$ cat config.mk
export PLATFORM = asap7
export DESIGN_NAME = axi_burst_master
export DESIGN_NICKNAME = d
export VERILOG_FILES = /design/src/rtl/axi_burst_master.sv
export SDC_FILE = /design/constraint.sdc
export NUM_CORES = 1
export LEC_CHECK = 0
export ABC_CLOCK_PERIOD_IN_PS = 850
export BUFFER_PORTS_ARGS = -buffer_cell BUFx2_ASAP7_75t_R
export CAP_MARGIN = 20
export CORE_AREA = 1 1 43.9 44.1
export CORNER = BC
export CTS_CLUSTER_DIAMETER = 20
export CTS_CLUSTER_SIZE = 16
export DETAILED_ROUTE_END_ITERATION = 12
export DIE_AREA = 0 0 44.9 45.1
export MAX_ROUTING_LAYER = M5
export SLEW_MARGIN = 20
export SYNTH_ARGS = -nofsm -noshare
export SYNTH_HDL_FRONTEND = slang
export SYNTH_SLANG_ARGS = --single-unit
$ cat constraint.sdc
# times in ps, capacitances in fF
create_clock -name ACLK -period 850 [get_ports ACLK]
set_input_delay 42.5 -clock ACLK [delete_from_list [all_inputs] [get_ports ACLK]]
set_output_delay 42.5 -clock ACLK [all_outputs]
set_load 1 [all_outputs]
$ cat src/rtl/axi_burst_master.sv
// AXI4 burst master. A write command streams a seeded counting pattern out
// on W. A read command fetches a burst and counts the beats whose data
// differs from that pattern. Response, ID and RLAST problems set resp_err.
module axi_burst_master #(
   parameter int  ADDR_WIDTH = 32,
   parameter int  DATA_WIDTH = 512,
   parameter int  ID_WIDTH   = 4,
   localparam int LANES      = DATA_WIDTH / 32,
   localparam int STRB_WIDTH = DATA_WIDTH / 8
) (
   input  logic                  ACLK,
   input  logic                  ARESETN,
   input  logic                  cmd_valid,
   output logic                  cmd_ready,
   input  logic                  cmd_write,
   input  logic [ADDR_WIDTH-1:0] cmd_addr,
   input  logic [7:0]            cmd_len,
   input  logic [ID_WIDTH-1:0]   cmd_id,
   input  logic [31:0]           cmd_seed,
   output logic                  done,
   output logic                  resp_err,
   output logic [15:0]           mismatch_cnt,
   output logic [ID_WIDTH-1:0]   AWID,
   output logic [ADDR_WIDTH-1:0] AWADDR,
   output logic [7:0]            AWLEN,
   output logic [2:0]            AWSIZE,
   output logic [1:0]            AWBURST,
   output logic                  AWVALID,
   input  logic                  AWREADY,
   output logic [DATA_WIDTH-1:0] WDATA,
   output logic [STRB_WIDTH-1:0] WSTRB,
   output logic                  WLAST,
   output logic                  WVALID,
   input  logic                  WREADY,
   input  logic [ID_WIDTH-1:0]   BID,
   input  logic [1:0]            BRESP,
   input  logic                  BVALID,
   output logic                  BREADY,
   output logic [ID_WIDTH-1:0]   ARID,
   output logic [ADDR_WIDTH-1:0] ARADDR,
   output logic [7:0]            ARLEN,
   output logic [2:0]            ARSIZE,
   output logic [1:0]            ARBURST,
   output logic                  ARVALID,
   input  logic                  ARREADY,
   input  logic [ID_WIDTH-1:0]   RID,
   input  logic [DATA_WIDTH-1:0] RDATA,
   input  logic [1:0]            RRESP,
   input  logic                  RLAST,
   input  logic                  RVALID,
   output logic                  RREADY
);

   typedef enum logic [2:0] {
      S_IDLE, S_WADDR, S_WDATA, S_WRESP, S_RADDR, S_RDATA, S_DONE
   } state_t;

   state_t                state_q, state_d;
   logic [ADDR_WIDTH-1:0] addr_q, addr_d;
   logic [7:0]            len_q, len_d;
   logic [7:0]            beat_q, beat_d;
   logic [ID_WIDTH-1:0]   id_q, id_d;
   logic [31:0]           seed_q, seed_d;
   logic                  resp_err_q, resp_err_d;
   logic [15:0]           mism_q, mism_d;
   logic                  cmd_ready_q, awvalid_q, wvalid_q, bready_q;
   logic                  arvalid_q, rready_q, done_q;
   logic [DATA_WIDTH-1:0] pattern;
   logic                  last_beat;

   // The write data and the read reference are the same pattern for the current beat.
   for (genvar k = 0; k < LANES; k++) begin : g_lane
      assign pattern[32*k +: 32] = seed_q + 32'(beat_q) * 32'(LANES) + 32'(k);
   end

   assign last_beat = (beat_q == len_q);

   // Next-state and datapath: command capture, beat counting, error and mismatch accounting.
   always_comb begin
      state_d    = state_q;
      addr_d     = addr_q;
      len_d      = len_q;
      id_d       = id_q;
      seed_d     = seed_q;
      beat_d     = beat_q;
      resp_err_d = resp_err_q;
      mism_d     = mism_q;
      case (state_q)
         S_IDLE: if (cmd_valid) begin
            addr_d     = cmd_addr;
            len_d      = cmd_len;
            id_d       = cmd_id;
            seed_d     = cmd_seed;
            beat_d     = 8'd0;
            resp_err_d = 1'b0;
            mism_d     = 16'd0;
            state_d    = cmd_write ? S_WADDR : S_RADDR;
         end
         S_WADDR: if (AWREADY) state_d = S_WDATA;
         S_WDATA: if (WREADY) begin
            beat_d = beat_q + 8'd1;
            if (last_beat) state_d = S_WRESP;
         end
         S_WRESP: if (BVALID) begin
            if (BRESP != 2'b00 || BID != id_q) resp_err_d = 1'b1;
            state_d = S_DONE;
         end
         S_RADDR: if (ARREADY) state_d = S_RDATA;
         S_RDATA: if (RVALID) begin
            beat_d = beat_q + 8'd1;
            if (RDATA != pattern && mism_q != 16'hFFFF) mism_d = mism_q + 16'd1;
            if (RRESP != 2'b00 || RID != id_q || RLAST != last_beat) resp_err_d = 1'b1;
            if (RLAST) state_d = S_DONE;
         end
         S_DONE:  state_d = S_IDLE;
         default: state_d = S_IDLE;
      endcase
   end

   // State and registered handshake outputs; each VALID/READY is decoded from the next state.
   always_ff @(posedge ACLK or negedge ARESETN) begin
      if (!ARESETN) begin
         state_q     <= S_IDLE;
         addr_q      <= '0;
         len_q       <= '0;
         id_q        <= '0;
         seed_q      <= '0;
         beat_q      <= '0;
         resp_err_q  <= 1'b0;
         mism_q      <= '0;
         cmd_ready_q <= 1'b1;
         awvalid_q   <= 1'b0;
         wvalid_q    <= 1'b0;
         bready_q    <= 1'b0;
         arvalid_q   <= 1'b0;
         rready_q    <= 1'b0;
         done_q      <= 1'b0;
      end else begin
         state_q     <= state_d;
         addr_q      <= addr_d;
         len_q       <= len_d;
         id_q        <= id_d;
         seed_q      <= seed_d;
         beat_q      <= beat_d;
         resp_err_q  <= resp_err_d;
         mism_q      <= mism_d;
         cmd_ready_q <= (state_d == S_IDLE);
         awvalid_q   <= (state_d == S_WADDR);
         wvalid_q    <= (state_d == S_WDATA);
         bready_q    <= (state_d == S_WRESP);
         arvalid_q   <= (state_d == S_RADDR);
         rready_q    <= (state_d == S_RDATA);
         done_q      <= (state_d == S_DONE);
      end
   end

   assign cmd_ready    = cmd_ready_q;
   assign done         = done_q;
   assign resp_err     = resp_err_q;
   assign mismatch_cnt = mism_q;

   assign AWID    = id_q;
   assign AWADDR  = addr_q;
   assign AWLEN   = len_q;
   assign AWSIZE  = 3'($clog2(STRB_WIDTH));
   assign AWBURST = 2'b01;
   assign AWVALID = awvalid_q;
   assign WDATA   = pattern;
   assign WSTRB   = '1;
   assign WLAST   = last_beat;
   assign WVALID  = wvalid_q;
   assign BREADY  = bready_q;
   assign ARID    = id_q;
   assign ARADDR  = addr_q;
   assign ARLEN   = len_q;
   assign ARSIZE  = 3'($clog2(STRB_WIDTH));
   assign ARBURST = 2'b01;
   assign ARVALID = arvalid_q;
   assign RREADY  = rready_q;

endmodule

# Word level (Yosys, flattened, before mapping)
# Cells that the tools add are included.
[totals] reg_bits=111 word_cells=96
[op_classes] addsub=18 eq_ne=24 muxes=24 reduce_logical=15
[op_table] operator="512-bit != test" n=1
[op_table] operator="32-bit by 4-bit adder with 32-bit output, second input constant" n=8
[op_table] operator="32-bit by 3-bit adder with 32-bit output, second input constant" n=4
[op_table] operator="32-bit by 2-bit adder with 32-bit output, second input constant" n=2
[op_table] operator="16-bit 2-to-1 mux" n=3
[op_table] operator="32-bit by 1-bit adder with 32-bit output, second input constant" n=1
[op_table] operator="32-bit by 12-bit adder with 32-bit output" n=1
[op_table] operator="16-bit case mux with 2 select lines" n=1
[op_table] operator="3-bit 2-to-1 mux" n=9
[op_table] operator="8-bit 2-to-1 mux" n=3
[op_table] operator="8-bit case mux with 3 select lines" n=1
[op_table] operator="3-bit case mux with 6 select lines" n=1
[op_table] operator="16-bit by 1-bit adder with 16-bit output, second input constant" n=1
[op_table] operator="16-bit != test, second input constant" n=1
[op_table] operator="3-bit equality test, second input constant" n=5
[op_table] operator="2-bit != test, second input constant" n=7
[op_table] operator="3-bit by 2-bit equality test with 1-bit output, second input constant" n=4
[op_table] operator="8-bit by 1-bit adder with 8-bit output, second input constant" n=1
[op_table] operator="8-bit equality test" n=1
[op_table] operator="4-bit != test" n=2
[op_table] operator="4-bit AND reduction" n=2
[op_table] operator="3-bit by 1-bit equality test with 1-bit output, second input constant" n=2
[op_table] operator="3-bit logical NOT" n=2
[op_table] operator="6-bit AND reduction" n=1
[op_table] operator="8 further kinds" n=17

# Longest topological paths before layout
# Gate-level depths: netlist of the first run.
[logic_depth] word_depth=7 mapped_depth=25 mapped_depth_nobuf=20

# Worst setup path after synthesis of the first run
# OpenSTA, ideal clock, no wires.
[synth_path] kind="reg-to-reg" startpoint="register beat_q[1]" endpoint="register mism_q[6], in the netlist mismatch_cnt[6]" setup_ps=14.9 arrival_ps=604.8 path_slack_ps=230.2 stages_incl_launch_ff=21 n_path_buf=3 period_less_slack_ps=619.8 path_cell_list="DFFASRHQNx1 INVx1 FAx1 INVx1 BUFx2 AND4x1 XNOR2x2 XNOR2x2 AND5x1 AND5x1 AND5x1 AND5x1 AND5x1 AND5x1 AND5x1 AND5x1 AO21x1 BUFx6f BUFx6f AO221x1 AO32x1"
[synth_via] elab_chain_len=6
[synth_rtl] item="start: declaration" line_no="61" text="logic [7:0] beat_q, beat_d;"
[synth_rtl] item="start signal: assignment" line_no="144" text="beat_q <= beat_d;"
[synth_rtl] item="32-bit by 12-bit adder with 32-bit output" line_no="73" text="assign pattern[32*k +: 32] = seed_q + 32'(beat_q) * 32'(LANES) + 32'(k);"
[synth_rtl] item="via WDATA[5]" line_no="30" text="output logic [DATA_WIDTH-1:0] WDATA,"
[synth_rtl] item="32-bit by 2-bit adder with 32-bit output" line_no="73"
[synth_rtl] item="via WDATA[102]" line_no="30"
[synth_rtl] item="512-bit != test" line_no="111" text="if (RDATA != pattern && mism_q != 16'hFFFF) mism_d = mism_q + 16'd1;"
[synth_rtl] item="1-bit logical AND" line_no="111"
[synth_rtl] item="2-bit != test (no line)"
[synth_rtl] item="4-bit AND reduction (no line)"
[synth_rtl] item="end signal: assignment" line_no="146" text="mism_q <= mism_d;"
[synth_rtl] item="end: declaration" line_no="65" text="logic [15:0] mism_q, mism_d;"
# The timed path passes the listed nets, and every way through them passes these cells.
# A chain may end at the register's enable or synchronous reset.

# Final worst setup path of the first run
[layout_path] startpoint="register beat_q[0]" endpoint="register mism_q[13], in the netlist mismatch_cnt[13]"
[layout_via] elab_chain_len=6
[layout_rtl] item="32-bit by 12-bit adder with 32-bit output *" line_no="73"
[layout_rtl] item="32-bit by 1-bit adder with 32-bit output, or another cell as far along" line_no="73"
[layout_rtl] item="512-bit != test *" line_no="111"
[layout_rtl] item="1-bit logical AND *" line_no="111"
[layout_rtl] item="2-bit != test (no line) *"
[layout_rtl] item="4-bit AND reduction (no line) *"
# Every way passes the cells marked *; elsewhere a longest branch is shown, timed or not.

==> key figures, run 1 <==
Run status
  – Status: complete, no violations

Floorplanning
  – Die ar.: 2020 sq um
  – Core box area: 1840 sq um
  – DIE WIDTH: 44.9 um
  – Die H: 45.1 um
  – Cell row count: 159
  – Top Ports: 1309
  – Starting Density: 0.230

Synth
  – Largest cells by area after synthesis: XNOR2x2 (23%), DFFASRHQNx1 (9.9%), BUFx2 (6.4%), AO21x1 (5.2%), AND2x2 (5.2%)
  – Yosys cell types: 54
  – Synth Warn #: 1
  – Syn Inst Count: 3754
  – Main synth FF type: DFFASRHQNx1
  – Mapped Area: 424 sq um
  – Ys async rst share: 1.00
  – Sequential area share after synthesis: 0.0993
  – Syn avg cell area: 0.113 sq um
  – Yosys top cell area share: 0.232
  – Seq cells post-synth: 111
  – Post-synth top area cell: XNOR2x2

GRT
  – Largest net degree at the start of global routing: 57
  – Vias in the first global route: 40200
  – First-pass GRT wire length: 40500 um
  – GRT Util Overall: 0.241
  – Total gr overflow: 0

Power and ir drop
  – NetSw: 3190 uW
  – Final Total Pwr: 6060 uW
  – Total internal power: 2880 uW
  – Gate power share: 0.899
  – Share of total power in the clock network: 0.034
  – Sw frac: 0.526
  – VDD IR-drop max: 0.00323 V
  – Reg power frac: 0.067
  – Total power divided by cell area: 11800 nW/um^2
  – Leakage: 0.329 uW

Critical path
  – Critical path launch point type: flip-flop
  – R2R depth: 17
  – Worst reg-to-reg setup slack: 26 ps
  – Reg2reg start: beat_q[0]
  – WS Path Type: reg -> reg
  – Critical Path Fanout Max: 36
  – Worst Setup End Kind: flip-flop
  – CP required: 887 ps
  – WP data arrival: 861 ps
  – FF-to-FF End: mismatch_cnt[13]

Routing
  – Routed len/inst: 6.34 um
  – Pre-Repair DR Iteration Count: 6
  – Initial drt markers: 1576
  – Vias per cell: 9.64
  – # DRC: 0
  – Routed vias: 50400
  – Total Wirelength: 33200 um
  – Antenna viol nets, final: 0

STA
  – Relative slew slack: 0.382
  – Min Tclk post-route: 824 ps
  – RSZ-0062 raised after global routing: no
  – Final Hold Viols: 0
  – Tightest Pin Transition: 198 ps
  – Worst Clk Skew: 4.66 ps
  – FMAX: 1210 MHz
  – Fin Setup TNS: 0 ps
  – Final worst setup slack: 26.1 ps
  – Max-slew violations: 0
  – Endpoints failing setup: 0
  – Final worst path period share: 0.969

Clock network
  – Post-CTS setup buffers: 0
  – # hold bufs at CTS: 0
  – PostCTS Resize Cnt: 0
  – Later-pin clock latency in the skew report: 44 ps
  – CTS sink count: 111
  – Clk slew on worst S/H paths: 13 ps
  – Clk root buf: BUFx16f
  – Clock buffer depth: 2
  – CTS tree: built
  – Num CTS Buffers: 9
  – H-tree levels: 3

Place
  – Port bufs: 1234
  – Dpl ws: 72.0 ps
  – Routability Congestion: 0.868
  – Dpl hpwl: 28800 um

Layout
  – Layout net count: 5437
  – Filler cell count: 8988
  – Antenna diode count: 0
  – Area growth syn-to-layout: 20.8%
  – Final Util: 0.278
  – Share of layout cells above drive strength 1: 0.528

Hold path
  – HP Class: in -> async

Job
  – Max cap viols: 0
[sequential cells by signal, summed over array words and instances, names as in the netlist, 3 cells and up]
register	cells
state_q	3
ARADDR	32
ARID	4
ARLEN	8
seed_q	32
mismatch_cnt	16
beat_q	8
[critical path: stages (launching register included)]
cell and delay [ps]:
DFFASRHQNx1 62, XNOR2x2 54, INVx3 72, AND3x1 52
AND2x2 36, AND3x1 64, NAND2x1 48, OR3x1 31
OR5x1 47, AND5x1 30, AO21x1 17, OR5x1 33
OR5x1 34, OR5x1 35, NOR3x1 14, AO21x1 54
AOI21x1 46, AO32x1 33
[logic make-up (layout without fill, tap and decap cells)]
logic type / Yosys count / after routing / synth area share
AND/OR/NAND/NOR: 1438 / 1438 / 0.322
other: 2 / 185 / 0.000207
AO/OA/AOI/OAI: 770 / 770 / 0.212
flip-flops: 111 / 111 / 0.0993
XOR/XNOR: 674 / 674 / 0.255
adder cells (fa/ha/maj): 2 / 2 / 0.000792
buffers and inverters: 757 / 1651 / 0.110
[cells in the final DEF, fill, tap and decap left out, types with 140 or more instances in the layout]
cell     instances
NAND2x1        151
AND4x1         140
OR3x1          205
BUFx2         1233
AND3x1         196
XNOR2x2        613
INVx1          332
AO21x1         254
AND2x2         253
TIEHIx1        181
[metal layers]
| layer | share of wire | vias up | global-route usage | wire, um |
|---|---|---|---|---|
| M7 | 0 | - | - | 0 |
| M6 | 0 | 0 | - | 0 |
| M5 | 0.099 | 0 | 0.102 | 3280 |
| M4 | 0.21 | 1626 | 0.150 | 6820 |
| M3 | 0.41 | 7140 | 0.328 | 13500 |
| M2 | 0.29 | 26600 | 0.342 | 9600 |
| M1 | - | 15100 | - | - |
[how the worst max path moves through the flow]
stage                         start          endpoint  slack [ps]  cells past startpoint
final                     beat_q[0]  mismatch_cnt[13]          26                     17
after global routing      beat_q[0]  mismatch_cnt[13]          40                     17
after CTS                 beat_q[0]  mismatch_cnt[11]          78                     17
after detailed placement  beat_q[0]  mismatch_cnt[12]          72                     17
after global placement    beat_q[0]  mismatch_cnt[11]          75                     17
after floorplan           beat_q[1]   mismatch_cnt[6]         230                     20
[Yosys cell counts (all sizes together) (2+ instances only)]
| library cell | instances |
|---|---|
| AOI21 | 46 |
| AO31 | 7 |
| AO21 | 254 |
| AND3 | 202 |
| OAI21 | 61 |
| DFFASRHQN | 111 |
| AO32 | 49 |
| INV | 343 |
| OA21 | 106 |
| AND4 | 141 |
| NOR2 | 132 |
| OR2 | 67 |
| OR4 | 112 |
| AO22 | 16 |
| AO222 | 2 |
| AO211 | 7 |
| AOI221 | 18 |
| AOI211 | 14 |
| XNOR2 | 616 |
| BUF | 414 |
| XOR2 | 58 |
| OR3 | 206 |
| AND5 | 90 |
| AOI22 | 26 |
| AO33 | 3 |
| NAND2 | 152 |
| OA222 | 7 |
| OA22 | 16 |
| AO221 | 38 |
| OAI22 | 19 |
| NOR3 | 12 |
| NAND3 | 18 |
| OR5 | 52 |
| OA31 | 10 |
| OA33 | 9 |
| OA211 | 62 |
| AND2 | 254 |
[power groups by stage]
stage          Clock, uW  Sequential [uW]  Combinational, uW
6_report             209              406               5450
2_1_floorplan          0              345               3620
3_5_place_dp           0              408               5350
4_1_cts              211              404               5370
5_1_grt              218              410               5540
3_3_place_gp           0              406               5350
[stage by stage]
step	instances	area (sq um)	hold slack (ps)
finish	5229	512	10.7
global route	5229	512	9.45
CTS	5229	512	8.20
detailed placement	5213	507	42.7
global placement	5213	507	42.2
floorplan	3937	432	16.7
[final cells by class]
class                   count  area (sq um)  share of cell area
clock buffers              10          3.12             0.00610
clock inverters             6          1.56             0.00305
inverters                 343          15.2              0.0297
multi-input cells        2884           335               0.654
flip-flops and latches    111          42.1              0.0822
well taps                 398          11.6              0.0227
tie cells                 185          8.09              0.0158
repair buffers           1292          95.2               0.186
(Power assumes the default switching activity.)
==> run 2, diff against run 1 <==
Settings changed: HOLD_SLACK_MARGIN set to 12.0.
==> key figures, run 2 (synthesis results as in run 1) <==
Place
  – Port bufs: 1234
  – Routability Congestion: 0.868
  – Dpl cells: 5213
  – Dpl hpwl: 28800 um
  – Dpl ws: 72.0 ps

STA
  – FMAX: 1210 MHz
  – Endpoints failing setup: 0
  – Worst Clk Skew: 4.85 ps
  – Tightest Pin Transition: 201 ps
  – Final worst setup slack: 21.7 ps
  – Min Tclk post-route: 828 ps
  – Max-slew violations: 0
  – Final worst path period share: 0.975
  – Relative slew slack: 0.371
  – Final Hold Viols: 0
  – Fin Setup TNS: 0 ps
  – RSZ-0062 raised after global routing: no

Routing
  – # DRC: 0
  – Vias per cell: 9.62
  – Routed vias: 50400
  – Pre-Repair DR Iteration Count: 5
  – Total Wirelength: 33200 um
  – Initial drt markers: 1431
  – Routed len/inst: 6.33 um
  – DRT M2 WL: 9660 um
  – M3 WL: 13600 um
  – M4 WL: 6770 um
  – Antenna viol nets, final: 0

Floorplanning
  – Starting Density: 0.230
  – Die ar.: 2020 sq um
  – Top Ports: 1309
  – Cell row count: 159
  – Die H: 45.1 um
  – Core box area: 1840 sq um
  – DIE WIDTH: 44.9 um

Critical path
  – Critical Path Fanout Max: 36
  – WS Path Type: reg -> reg
  – Crit-path leading delay family: simple AND/OR/NAND/NOR gates
  – Worst reg-to-reg setup slack: 22 ps
  – Worst Setup End Kind: flip-flop
  – CP Buf/Inv Count: 1
  – Slowest stage delay, CP: 73 ps
  – Slowest stage cell, crit path: INVx3
  – WP data arrival: 865 ps
  – R2R depth: 17
  – FF-to-FF End: mismatch_cnt[13]
  – Critical Path Most Common Cell: OR5x1
  – Critical path launch point type: flip-flop
  – Reg2reg start: beat_q[0]
  – CP required: 886 ps
  – Cell Chain, Critical Path: XNOR2x2 > INVx3 > AND3x1 > AND2x2 > AND3x1 > NAND2x1 > OR3x1 > OR5x1 > AND5x1 > AO21x1 > OR5x1 > OR5x1 > OR5x1 > NOR3x1 > AO21x1 > AOI21x1 > AO32x1

GRT
  – Largest net degree at the start of global routing: 57
  – GRT Util Overall: 0.241
  – Total gr overflow: 0
  – Vias in the first global route: 40200
  – First-pass GRT wire length: 40500 um

Clock network
  – Num CTS Buffers: 9
  – Clk slew on worst S/H paths: 13 ps
  – CTS sink count: 111
  – H-tree levels: 3
  – Later-pin clock latency in the skew report: 45 ps
  – Clk root buf: BUFx16f
  – CTS tree: built
  – Clock buffer depth: 2

Layout
  – Area growth syn-to-layout: 21.1%
  – Commonest non-fill, non-tap cells in the layout: BUFx2 (1246), XNOR2x2 (613), INVx1 (332)
  – Most common cell after layout, fill and taps aside: BUFx2
  – Layout net count: 5450
  – Antenna diode count: 0
  – Final Util: 0.279
  – Share of layout cells above drive strength 1: 0.530
  – Finished Layout Cells: 5242

Hold path
  – HP Class: in -> reg
  – Hold Crit Depth: 2
  – Hold Path Sink: seed_q[9]
  – Hold_sp: cmd_seed[9]

Power and ir drop
  – Leakage: 0.330 uW
  – Total power divided by cell area: 11800 nW/um^2
  – VDD IR-drop max: 0.00325 V

Job
  – Max cap viols: 0

Run status
  – Status: complete, no violations
run 2: changes by cell type in the layout (fill, tap and decap cells not counted), sizes merged:
cell / previous run / this run
BUF: 1302 / 1315
run 2: through the flow:
step / cell area, sq um / hold slack, ps / power, uW
final: 513 / 15.8 / 6070
after global routing: 513 / 13.1 / 6170
after CTS: 513 / 13.4 / 5990
after detailed placement: 507 / 42.7 / 5760
after global placement: 507 / 42.2 / 5760
after floorplan: 432 / 16.7 / 3960
run 2: routing by layer:
metal | vias to the layer above | track usage | share of wire
M1 | 15100 | - | -
M2 | 26800 | 0.343 | 0.29
M3 | 7016 | 0.330 | 0.41
M4 | 1561 | 0.150 | 0.20
M5 | 0 | 0.0989 | 0.095
M6 | 0 | - | 0
M7 | - | - | 0
run 2: layout make-up:
type | instances | area, sq um
clock inverter | 6 | 1.56
timing repair buffer | 1305 | 96.2
clock buffer | 10 | 3.12
tap | 398 | 11.6
inverter | 343 | 15.2
tie | 185 | 8.09
sequential | 111 | 42.1
fill | 9003 | 1330
multi-input combinational | 2884 | 335
run 2: how the worst max path moves through the flow:
stage,cells past startpoint,from,slack [ps],endpoint
floorplan,20,beat_q[1],230,mismatch_cnt[6]
global placement,17,beat_q[0],75,mismatch_cnt[11]
detailed placement,17,beat_q[0],72,mismatch_cnt[12]
CTS,17,beat_q[0],78,mismatch_cnt[11]
global route,17,beat_q[0],40,mismatch_cnt[13]
finish,17,beat_q[0],22,mismatch_cnt[13]
run 2: report_power, final:
part           total [uW]  internal [uW]  switching, uW
logic                5450           2480           2970
registers             406            288            118
clock network         209            112           96.4
total                6070           2880           3190
run 2: repair_timing:
item / in CTS / in global routing
setup buffers: 0 / 0
hold endpoints to repair: 16 / 0
hold buffers: 13 / 0
resized for setup: 0 / 0
==> run 3, diff against run 2 <==
Settings changed: CORE_AREA 1 1 43.9 44.1 to 1 1 44.3 44.5, DIE_AREA 0 0 44.9 45.1 to 0 0 45.3 45.5.
==> key figures, run 3 (synthesis results as in run 1) <==
STA
  – Max-slew violations: 0
  – Endpoints failing setup: 0
  – Min Tclk post-route: 794 ps
  – Final Hold Viols: 0
  – Tightest Pin Transition: 204 ps
  – FMAX: 1260 MHz
  – RSZ-0062 raised after global routing: no
  – Final worst setup slack: 56.1 ps
  – Relative slew slack: 0.362
  – Final worst path period share: 0.934
  – Worst Clk Skew: 6.95 ps
  – Fin Setup TNS: 0 ps

GRT
  – Vias in the first global route: 40200
  – First-pass GRT wire length: 40400 um
  – GRT Util Overall: 0.236
  – Total gr overflow: 0
  – Largest net degree at the start of global routing: 57

Place
  – Routability Congestion: 0.887
  – Port bufs: 1234
  – Dpl hpwl: 28900 um
  – Dpl ws: 87.4 ps
  – Post-DP Area: 508 sq um

Layout
  – Antenna diode count: 0
  – Commonest non-fill, non-tap cells in the layout: BUFx2 (1253), XNOR2x2 (613), INVx1 (332)
  – Share of layout cells above drive strength 1: 0.531
  – Final Cell Area: 514 sq um
  – Layout net count: 5463
  – Filler cell count: 9015
  – Most common cell after layout, fill and taps aside: BUFx2
  – Area growth syn-to-layout: 21.3%

Critical path
  – WS Path Type: reg -> reg
  – CP required: 888 ps
  – R2R depth: 18
  – Worst Setup End Kind: flip-flop
  – Critical Path Fanout Max: 18
  – Critical path launch point type: flip-flop
  – WP data arrival: 832 ps

Power and ir drop
  – Leakage: 0.330 uW
  – VDD IR-drop max: 0.00323 V
  – Total power divided by cell area: 11800 nW/um^2

Floorplanning
  – Cell row count: 160
  – Starting Density: 0.227
  – Die ar.: 2060 sq um
  – Core box area: 1870 sq um
  – DIE WIDTH: 45.3 um
  – Die H: 45.5 um
  – Top Ports: 1309

Clock network
  – CTS tree: built
  – Clk root buf: BUFx16f
  – Post-CTS setup buffers: 0
  – Later-pin clock latency in the skew report: 45 ps
  – H-tree levels: 3
  – CTS sink count: 111
  – PostCTS Resize Cnt: 0
  – Clk slew on worst S/H paths: 12 ps
  – Clock buffer depth: 2
  – Num CTS Buffers: 9

Routing
  – Antenna viol nets, final: 0
  – Pre-Repair DR Iteration Count: 5
  – Vias per cell: 9.57
  – Initial drt markers: 1458
  – Routed vias: 50300
  – Routed len/inst: 6.30 um
  – Total Wirelength: 33100 um
  – # DRC: 0

Run status
  – Status: complete, no violations

Job
  – Max cap viols: 0

Hold path
  – HP Class: in -> reg
  – Hold Crit Depth: 2
-- run 3: cell count changes in the layout (fill, tap and decap cells not counted), moves of 2 or more --
cell | previous run | this run
CKINVDCx5p33 | 0 | 2
INVx3 | 3 | 5
BUFx6f | 3 | 5
BUFx2 | 1246 | 1253
CKINVDCx6p67 | 2 | 0
BUFx3 | 56 | 60
-- run 3: area by class of cell --
class                   instances  area [sq um]  area share
multi-input cells            2884           335       0.652
repair buffers               1318          97.3       0.189
flip-flops and latches        111          42.1      0.0819
inverters                     343          15.2      0.0296
well taps                     401          11.7      0.0228
tie cells                     185          8.09      0.0158
clock buffers                  10          3.06     0.00596
clock inverters                 6          1.43     0.00278
-- run 3: final timing paths --
kind,slack (ps),endpoint,startpoint
max,56,mismatch_cnt[9],beat_q[0]
min,21,RREADY,ARREADY
max reg2reg,56,mismatch_cnt[9],beat_q[0]
min reg2reg,44,mismatch_cnt[0],mismatch_cnt[0]
max in group asynchronous,650,cmd_ready,ARESETN
min in group asynchronous,23,ARADDR[16],ARESETN
-- run 3: metrics by stage --
step                hold slack [ps]  total power [uW]  utilization  cells
global placement               42.4              5780        0.272   5222
floorplan                      16.7              3960            -   3937
detailed placement             42.9              5780        0.272   5222
finish                         20.6              6070        0.275   5258
global route                   15.6              6170        0.275   5258
CTS                            12.2              5990        0.275   5257
-- run 3: what timing repair did --
| action | in CTS | in global routing |
|---|---|---|
| setup endpoints to repair | 0 | 0 |
| hold buffers | 19 | 1 |
| endpoints found under the hold margin | 25 | 1 |
-- run 3: routing by layer --
layer	part of all wire	routed length [um]	global-route usage	vias to the layer above
M1	-	-	-	15100
M6	0	0	-	0
M4	0.20	6640	0.143	1611
M7	0	0	-	-
M3	0.41	13500	0.326	6907
M2	0.29	9670	0.336	26700
M5	0.099	3270	0.0984	0
-- run 3: critical path: stages, from the launching register on --
cell and delay, ps:
DFFASRHQNx1 62, NOR2x1 17, FAx1 77, INVx1 67, OA211x2 59, AND2x2 27, AND3x1 33, XNOR2x2 31
XNOR2x2 27, OA21x2 20, AND4x1 33, AND5x1 42, OA211x2 23, AND5x1 33, AND5x1 36, AND5x1 32
AO21x1 51, AOI21x1 47, AO32x1 33
-- run 3: where the power goes --
part | internal (uW) | leakage [uW] | switching, uW
combinational | 2480 | 0.314 | 2980
sequential | 288 | 0.0123 | 124
clock | 108 | 0.00365 | 92.5
